File: src/rtl/mod40_pkg.sv
// Shared constants and state encoding for the 40-bit modular datapath.
// add_40_lut uses the same P so the two blocks cannot drift apart.
package mod40_pkg;
  localparam int unsigned W         = 40;
  localparam int unsigned CHUNK     = 10;
  localparam int unsigned NSLICE    = W / CHUNK;
  localparam int unsigned RED_STEPS = 3;
  localparam int unsigned CNT_W     = 2;
  localparam int unsigned IDX_W     = 6;

  localparam logic [W:0] P_EXT = {1'b0, 40'h85bfc65fef};

  typedef enum logic [1:0] {IDLE, ADD, RED, DONE} state_t;
endpackage

File: src/rtl/csa_resolve_40_if.sv
// Operand-in / residue-out handshake bundle for csa_resolve_40.
interface csa_resolve_40_if;
  import mod40_pkg::*;

  logic         in_valid;
  logic         in_ready;
  logic [W-1:0] c_i;
  logic [W-1:0] s_i;
  logic         out_valid;
  logic         out_ready;
  logic [W-1:0] r_o;
  logic         busy;

  modport slave (
    input  in_valid, c_i, s_i, out_ready,
    output in_ready, out_valid, r_o, busy
  );

  modport master (
    output in_valid, c_i, s_i, out_ready,
    input  in_ready, out_valid, r_o, busy
  );
endinterface

File: src/rtl/csa_resolve_40_cpa_slice.sv
// One CHUNK-bit ripple-carry slice, reused by csa_resolve_40 each ADD cycle.
module cpa_slice
  import mod40_pkg::*;
(
  input  logic [CHUNK-1:0] a_i,
  input  logic [CHUNK-1:0] b_i,
  input  logic             cin_i,
  output logic [CHUNK-1:0] sum_o,
  output logic             cout_o
);
  assign {cout_o, sum_o} = {1'b0, a_i} + {1'b0, b_i} + (CHUNK+1)'(cin_i);
endmodule

File: src/rtl/csa_resolve_40.sv
// Resolves a carry-save (c, s) pair into the canonical residue (c + s) mod P:
// W/CHUNK cycles of sliced carry-propagate add, then RED_STEPS conditional subtracts.
module csa_resolve_40
  import mod40_pkg::*;
(
  input  logic          clk,
  input  logic          rst_n,
  csa_resolve_40_if.slave bus
);
  state_t           state_q, state_d;
  logic [W-1:0]     c_q, c_d;
  logic [W-1:0]     s_q, s_d;
  logic [W:0]       acc_q, acc_d;
  logic [CNT_W-1:0] cnt_q, cnt_d;
  logic             cin_q, cin_d;
  logic [W-1:0]     r_q, r_d;

  logic [IDX_W-1:0] base_c;
  logic [CHUNK-1:0] a_slice_c, b_slice_c, sum_slice_c;
  logic             cout_slice_c;
  logic [W+1:0]     sub_c;
  logic [W:0]       red_next_c;
  logic             accept_c;

  // Slice operand selection for the shared ripple adder
  assign base_c    = IDX_W'(cnt_q) * IDX_W'(CHUNK);
  assign a_slice_c = c_q[base_c +: CHUNK];
  assign b_slice_c = s_q[base_c +: CHUNK];

  cpa_slice u_cpa (
    .a_i    (a_slice_c),
    .b_i    (b_slice_c),
    .cin_i  (cin_q),
    .sum_o  (sum_slice_c),
    .cout_o (cout_slice_c)
  );

  // No borrow out of the W+1-bit subtract means acc >= P
  assign sub_c      = {1'b0, acc_q} - {1'b0, P_EXT};
  assign red_next_c = sub_c[W+1] ? acc_q : sub_c[W:0];

  assign bus.in_ready  = (state_q == IDLE) || ((state_q == DONE) && bus.out_ready);
  assign bus.out_valid = (state_q == DONE);
  assign bus.busy      = (state_q == ADD) || (state_q == RED);
  assign bus.r_o       = r_q;
  assign accept_c      = bus.in_valid && bus.in_ready;

  always_ff @(posedge clk or negedge rst_n) begin
    if (!rst_n) begin
      state_q <= IDLE;
      c_q     <= '0;
      s_q     <= '0;
      acc_q   <= '0;
      cnt_q   <= '0;
      cin_q   <= 1'b0;
      r_q     <= '0;
    end else begin
      state_q <= state_d;
      c_q     <= c_d;
      s_q     <= s_d;
      acc_q   <= acc_d;
      cnt_q   <= cnt_d;
      cin_q   <= cin_d;
      r_q     <= r_d;
    end
  end

  always_comb begin
    state_d = state_q;
    c_d     = c_q;
    s_d     = s_q;
    acc_d   = acc_q;
    cnt_d   = cnt_q;
    cin_d   = cin_q;
    r_d     = r_q;

    unique case (state_q)
      IDLE: begin
        if (accept_c) begin
          c_d     = bus.c_i;
          s_d     = bus.s_i;
          acc_d   = '0;
          cnt_d   = '0;
          cin_d   = 1'b0;
          state_d = ADD;
        end
      end
      ADD: begin
        acc_d[base_c +: CHUNK] = sum_slice_c;
        cin_d                  = cout_slice_c;
        if (cnt_q == CNT_W'(NSLICE - 1)) begin
          acc_d[W] = cout_slice_c;
          cnt_d    = '0;
          state_d  = RED;
        end else begin
          cnt_d = cnt_q + CNT_W'(1);
        end
      end
      RED: begin
        acc_d = red_next_c;
        if (cnt_q == CNT_W'(RED_STEPS - 1)) begin
          r_d     = red_next_c[W-1:0];
          cnt_d   = '0;
          state_d = DONE;
        end else begin
          cnt_d = cnt_q + CNT_W'(1);
        end
      end
      DONE: begin
        if (bus.out_ready) begin
          if (accept_c) begin
            c_d     = bus.c_i;
            s_d     = bus.s_i;
            acc_d   = '0;
            cnt_d   = '0;
            cin_d   = 1'b0;
            state_d = ADD;
          end else begin
            state_d = IDLE;
          end
        end
      end
      default: state_d = IDLE;
    endcase
  end
endmodule

File: src/flat_wrapper.sv
// flat-port wrapper written by rule: the top's interface ports become plain ports
module csa_resolve_40_flat import mod40_pkg::*;
  (clk, rst_n, bus_in_valid, bus_c_i, bus_s_i, bus_out_ready, bus_in_ready, bus_out_valid, bus_r_o, bus_busy);
  csa_resolve_40_if bus_i ();
  input  logic clk;
  input  logic rst_n;
  input wire logic [$bits(bus_i.in_valid)-1:0] bus_in_valid;
  input wire logic [$bits(bus_i.c_i)-1:0] bus_c_i;
  input wire logic [$bits(bus_i.s_i)-1:0] bus_s_i;
  input wire logic [$bits(bus_i.out_ready)-1:0] bus_out_ready;
  output wire logic [$bits(bus_i.in_ready)-1:0] bus_in_ready;
  output wire logic [$bits(bus_i.out_valid)-1:0] bus_out_valid;
  output wire logic [$bits(bus_i.r_o)-1:0] bus_r_o;
  output wire logic [$bits(bus_i.busy)-1:0] bus_busy;
  assign bus_i.in_valid = bus_in_valid;
  assign bus_i.c_i = bus_c_i;
  assign bus_i.s_i = bus_s_i;
  assign bus_i.out_ready = bus_out_ready;
  assign bus_in_ready = bus_i.in_ready;
  assign bus_out_valid = bus_i.out_valid;
  assign bus_r_o = bus_i.r_o;
  assign bus_busy = bus_i.busy;
  csa_resolve_40 u_core (.clk(clk), .rst_n(rst_n), .bus(bus_i));
endmodule
File: config.mk
export PLATFORM = asap7
export DESIGN_NAME = csa_resolve_40_flat
export DESIGN_NICKNAME = d
export VERILOG_FILES = /design/src/rtl/mod40_pkg.sv /design/src/rtl/csa_resolve_40_if.sv /design/src/rtl/csa_resolve_40_cpa_slice.sv /design/src/rtl/csa_resolve_40.sv /design/src/flat_wrapper.sv
export SDC_FILE = /design/constraint.sdc
export NUM_CORES = 1
export LEC_CHECK = 0
export ABC_AREA = 1
export BUFFER_PORTS_ARGS = -buffer_cell BUFx4_ASAP7_75t_R
export CAP_MARGIN = 40
export CORE_MARGIN = 1
export CORE_UTILIZATION = 25
export CORNER = WC
export DETAILED_ROUTE_END_ITERATION = 16
export PLACE_DENSITY = 0.42
export SYNTH_ARGS = -nofsm -noshare
export SYNTH_HDL_FRONTEND = slang
export SYNTH_SLANG_ARGS = --single-unit
File: constraint.sdc
# times in ps, capacitances in fF
create_clock -name clk -period 1020 [get_ports clk]
set_input_delay 51 -clock clk [delete_from_list [all_inputs] [get_ports clk]]
set_output_delay 51 -clock clk [all_outputs]
set_load 10 [all_outputs]
==> impl_metrics.py, run 1 <==
metrics = {
    "routing": {
        "num_vias": 11600,
        "drt_iter0_drc": 221,
        "drc": 0,
        "viasPerCell": 6.23,
        "postRouteAntennaNets": 0,
        "first_pass_iters": 3,
        "wl_mm": 4.30,
        "drt-wirelength-per-cell_um": 2.32,
    },
    "global_routing": {
        "grt_pass1_vias": 10900,
        "grt_pass1_wl_mm": 6.48,
        "grt.total_usage_pct": 7.29,
        "grt-ovfl-total": 0,
        "grt_max_degree": 90,
    },
    "clocking": {
        "postCtsHoldBufs": 162,
        "cts_setup_buffers": 0,
        "cts_tree": "built",
        "ctsRootBufferMaster": "BUFx8",
        "numCtsBuffers": 17,
        "ctsHtreeMaxLevel": 4,
        "clock_sinks": 166,
        "cts_buffer_depth": 2,
        "insertion_delay_ps": 121,
        "clk_pin_slew_ps": 21,
    },
    "status": {
        "status": "finished, final reports clean",
    },
    "layout": {
        "layout_common_cells": "176 x BUFx2, 168 x INVx1, 166 x DFFASRHQNx1, 166 x TIEHIx1, 162 x NOR2x1",
        "finalInstanceArea_um2": 201,
        "final_common_cell": "BUFx2",
        "final_layout_size_suffix_gt1_share_pct": 30.6,
        "diodes": 0,
        "area_growth_pct": 27.1,
        "nets": 1700,
    },
    "logic_synthesis": {
        "yosysWarnings": 1,
        "netlist_area_um2": 158,
        "ys_dominant_reg_cell": "DFFASRHQNx1",
        "netlist_instances": 1180,
        "syn_avg_cell_area_um2": 0.134,
        "synth_seq_area_share_pct": 39.8,
        "synthArstFlopShare_pct": 100,
        "yosys_register_bits": 166,
        "yosysUniqueCellTypes": 43,
    },
    "die": {
        "die_x_um": 27.2,
        "coreArea_um2": 624,
        "io_pins": 127,
        "core.rowCount": 92,
        "die-area_um2": 737,
        "start_util_pct": 25.4,
        "die_h_um": 27.2,
    },
    "place": {
        "place_congestion": 0.534,
        "dpl.hpwl_mm": 3.08,
        "pre_cts_ws_ps": 201,
        "placed_area_um2": 182,
        "io_buffers": 126,
    },
    "timing": {
        "maxSlewViolCount": 0,
        "worst_slew_pin_slew_ps": 269,
        "setup_viol": 0,
        "finalCritPeriodShare_pct": 80.3,
        "slew_headroom_pct": 15.8,
        "fin_worst_hold_slack_ps": 12.2,
        "rsz0062_at_grt": "no",
        "setup_ws_ps": 201,
        "tns_ps": 0,
        "period_needed_ps": 819,
        "hold_violations": 0,
        "clock.fmax_ghz": 1.22,
        "finClkSkew_ps": 11.6,
    },
    "power": {
        "p_leak_nw": 1920,
        "powerDensity_nw_per_um2": 6690,
        "ir_worst_vdd_uv": 1990,
    },
    "setup_path": {
        "setup.worst_path.end_class": "register",
        "crit_arrival_ps": 901,
        "critPathRequiredTime_ps": 1102,
        "crit_fanout": 17,
        "crit_type": "reg2reg",
        "start_kind": "register",
        "crit_start": "u_core.cnt_q[0]",
        "timing.rr.start": "u_core.cnt_q[0]",
    },
    "min_path": {
        "holdCritPathClass": "in2async",
    },
    "run": {
        "maxCapViolCount": 0,
    },
}
-- layout make-up --
class,count,area (µm²)
inverter,175,7.93
clock inverter,10,1.68
tie,166,7.26
tap,231,6.74
clock buffer,21,5.93
multi-input combinational,780,82.1
sequential,166,62.9
timing repair buffer,308,26.5
fill,3056,423
-- flip-flops by register name (all words and copies together), names as in the netlist --
signal / cells
u_core.bus.r_o: 40
u_core.state_q: 2
u_core.cin_q: 1
u_core.c_q: 40
u_core.cnt_q: 2
u_core.s_q: 40
u_core.acc_q: 41
-- final timing paths --
check	depth (start not counted)	slack, ps	endpoint
min in group clk	4	24	u_core.c_q[16]
hold / removal	3	12	u_core.bus.r_o[17]
setup / recovery	12	201	u_core.acc_q[26]
setup reg to reg	12	201	u_core.acc_q[26]
max in group asynchronous	3	918	u_core.acc_q[40]
hold reg to reg	1	82	u_core.bus.r_o[38]
-- layer usage --
metal  routed length (µm)  part of all wire [%]  up-vias  track usage (%)
M1                      -                     -     4505                -
M5                     82                   1.9        0             1.84
M4                    209                   4.9       71             1.73
M2                   1870                    43     6590             17.2
M3                   2140                    50      400             14.7
M6                      0                     0        0                0
M7                      0                     0        -                0
-- per-stage QoR --
stage / power (mW) / cells / utilization [%]
floorplan: 1.02 / 1345 / -
global placement: 1.17 / 1664 / 29.1
detailed placement: 1.18 / 1664 / 29.1
CTS: 1.36 / 1857 / 32.2
global route: 1.41 / 1857 / 32.2
finish: 1.35 / 1857 / 32.2
-- cells in the mapped netlist, types with 2 or more instances --
cell,instances,share of area [%]
AND2x2,39,2.2
AND3x1,28,1.5
AND3x2,2,0.13
AND3x4,2,0.26
AND4x1,5,0.32
AO21x1,144,8.0
AO221x1,2,0.18
AOI21x1,65,4.8
AOI221x1,2,0.26
AOI22x1,35,3.2
BUFx12f,2,0.33
BUFx2,47,2.2
BUFx6f,7,0.65
DFFASRHQNx1,166,40
FAx1,2,0.26
INVx1,168,4.6
INVx2,3,0.11
INVx4,3,0.17
MAJx2,2,0.17
NAND2x1,78,4.3
NAND2x2,12,1.1
NAND3x1,20,2.0
NOR2x1,162,9.0
NOR2x2,10,0.92
NOR3x1,2,0.20
OA21x2,40,2.6
OA22x2,4,0.37
OAI21x1,65,4.8
OAI22x1,4,0.37
OR2x2,4,0.22
OR3x1,9,0.50
XNOR2x2,6,0.61
XOR2x1,2,0.22
XOR2x2,29,2.9
-- power by group --
group          internal (mW)  switching (mW)  leakage (nW)  total (mW)
Sequential             0.255          0.0700           379       0.325
Combinational          0.337           0.509          1390       0.847
Clock                  0.102          0.0712           146       0.173
-- cells by family (layout without fill, tap and decap cells) --
logic type	Yosys count	count (layout)	synth area share (%)
and+or+nand+nor	376	376	23.0
AOI/OAI and AO/OA	363	363	24.7
buffers and inverters	233	514	8.29
DFF	166	166	39.8
xor gates and xnor gates	37	37	3.77
adders and majority gates	4	4	0.424
other	1	166	0.0277
-- worst max-delay path: stages, from the launching register on --
cell and delay, ps:
DFFASRHQNx1 188, NOR2x2 132, AO221x1 83, FAx1 54, INVx1 43, FAx1 58
OAI21x1 27, AOI21x1 29, OAI21x1 25, XOR2x2 67, OAI21x1 19, OA21x2 34
NAND2x1 16
Power figures use the tool's default switching activity.
==> run 2, diff against run 1 <==
- clock period: 1020 -> 830 ps (I/O delays scaled with it)
==> run 2 against run 1 <==
Maximum frequency grew 8.2%. Final area grew 0.30%. Combinational power grew 24%. Setup slack got worse by 130 ps. Critical path type unchanged. Largest power group unchanged. Sequential share of layout area down 0.093 points. Critical path depth rose by 3.
==> impl_metrics.py, run 2 (synthesis results as in run 1) <==
metrics = {
    "setup_path": {
        "start_kind": "register",
        "worst-path-buf-inv": 3,
        "path_common_cell": "AOI21x1",
        "crit_path_max_incr_delay_ps": 120,
        "rrSetupSlack_ps": 73,
        "critical-path-top-delay-family": "compound AO/OA/AOI/OAI gates",
        "crit_path_top_delay_cell": "DFFASRHQNx1",
        "critPathRequiredTime_ps": 911,
        "crit_fanout": 18,
        "setup.worst_path.end_class": "register",
        "crit_arrival_ps": 839,
        "crit_type": "reg2reg",
        "crit_chain": "BUFx3 > AND2x4 > INVx1 > OA22x2 > NAND2x1 > FAx1 > INVx1 > FAx1 > OAI21x1 > AOI21x1 > OAI21x1 > AOI21x1 > XOR2x2 > AOI21x1 > AOI21x1",
    },
    "timing": {
        "tns_ps": 0,
        "maxSlewViolCount": 0,
        "rsz0062_at_grt": "no",
        "hold_violations": 0,
        "clock.fmax_ghz": 1.32,
        "period_needed_ps": 757,
        "fin_worst_hold_slack_ps": 13.4,
        "finClkSkew_ps": 13.2,
        "finalCritPeriodShare_pct": 91.2,
        "worst_slew_pin_slew_ps": 270,
        "setup_viol": 0,
        "slew_headroom_pct": 15.8,
    },
    "layout": {
        "diodes": 0,
        "nets": 1707,
        "final_util_pct": 32.3,
        "fillCellCount": 3063,
        "multiInputGateArea_um2": 82.1,
        "layout_common_cells": "180 x BUFx2, 168 x INVx1, 166 x DFFASRHQNx1, 166 x TIEHIx1, 162 x NOR2x1",
        "largest_reg_flops": 41,
        "final_common_cell": "BUFx2",
        "finalInstanceArea_um2": 202,
        "final_layout_size_suffix_gt1_share_pct": 31.0,
        "top_register": "u_core.acc_q",
        "area_growth_pct": 27.5,
        "seq_area_um2": 62.9,
    },
    "routing": {
        "postRouteAntennaNets": 0,
        "viasPerCell": 6.23,
        "drt-wirelength-per-cell_um": 2.33,
        "wl_mm": 4.34,
        "num_vias": 11600,
        "drc": 0,
        "first_pass_iters": 4,
        "drt_iter0_drc": 252,
    },
    "place": {
        "placed_area_um2": 182,
        "place_congestion": 0.555,
        "dpl.hpwl_mm": 3.16,
        "io_buffers": 126,
    },
    "global_routing": {
        "grt_pass1_wl_mm": 6.59,
        "grt-ovfl-total": 0,
        "grt_pass1_vias": 11100,
        "grt_max_degree": 60,
        "grt.total_usage_pct": 7.38,
    },
    "die": {
        "die-area_um2": 737,
        "coreArea_um2": 624,
        "start_util_pct": 25.4,
        "core.rowCount": 92,
        "die_x_um": 27.2,
        "die_h_um": 27.2,
        "io_pins": 127,
    },
    "clocking": {
        "numCtsBuffers": 17,
        "cts_buffer_depth": 2,
        "ctsRootBufferMaster": "BUFx8",
        "ctsHtreeMaxLevel": 4,
        "clk_pin_slew_ps": 21,
        "cts_tree": "built",
        "clock_sinks": 166,
        "insertion_delay_ps": 123,
    },
    "power": {
        "ir_worst_vdd_uv": 2620,
        "powerDensity_nw_per_um2": 8250,
        "total_power_mw": 1.66,
        "p_leak_nw": 1930,
    },
    "status": {
        "status": "finished, final reports clean",
    },
    "run": {
        "maxCapViolCount": 0,
    },
    "min_path": {
        "holdCritPathClass": "in2reg",
    },
}
run 2: changes by cell type in the layout (fill, tap and decap cells not counted):
cell          delta
BUFx10           +1
CKINVDCx6p67     +1
BUFx3            +1
INVx3            +1
BUFx2            +4
CKINVDCx5p33     -2
BUFx5            +2
run 2: worst paths after layout:
kind	from	to	depth (start not counted)
setup reg to reg	u_core.cnt_q[0]	u_core.acc_q[38]	15
max in group asynchronous	rst_n	u_core.c_q[27]	4
min in group asynchronous	rst_n	u_core.bus.r_o[13]	4
hold / removal	bus_c_i[6]	u_core.c_q[6]	4
setup / recovery	u_core.cnt_q[0]	u_core.acc_q[38]	15
hold reg to reg	u_core.bus.r_o[38]	u_core.bus.r_o[38]	1
run 2: report_power, final:
group | switching, mW | leakage [nW] | internal, mW
clock network | 0.0871 | 150 | 0.129
registers | 0.0828 | 379 | 0.313
logic | 0.637 | 1400 | 0.413
total | 0.807 | 1930 | 0.855
run 2: layout make-up:
cell class	count	share of cell area (%)
Sequential cell	166	31.2
Clock buffer	22	3.04
Inverter	175	3.93
Multi-Input combinational cell	780	40.7
Tie cell	166	3.60
Tap cell	231	3.34
Clock inverter	10	0.723
Timing Repair Buffer	315	13.5
run 2: through the flow:
step / instances / worst slack (ps)
3_3_place_gp: 1670 / 88.1
4_1_cts: 1865 / 67.0
2_1_floorplan: 1345 / 26.2
3_5_place_dp: 1670 / 76.2
6_report: 1865 / 72.8
5_1_grt: 1865 / 40.6
run 2: routing by layer:
| layer | track usage [%] | vias up | wire length [µm] |
|---|---|---|---|
| M4 | 1.85 | 74 | 213 |
| M7 | 0 | - | 0 |
| M6 | 0 | 0 | 0 |
| M5 | 1.71 | 0 | 82 |
| M3 | 14.6 | 388 | 2110 |
| M1 | - | 4519 | - |
| M2 | 17.8 | 6644 | 1930 |
run 2: tightest hold or removal path, cell delays in order:
cell	delay [ps]
BUFx2	23
BUFx4	37
BUFx2	28
AO21x1	30
run 2: repair_timing:
| action | CTS | global route |
|---|---|---|
| hold endpoints to repair | 129 | 0 |
| hold buffers | 163 | 0 |
| setup buffers | 0 | 0 |
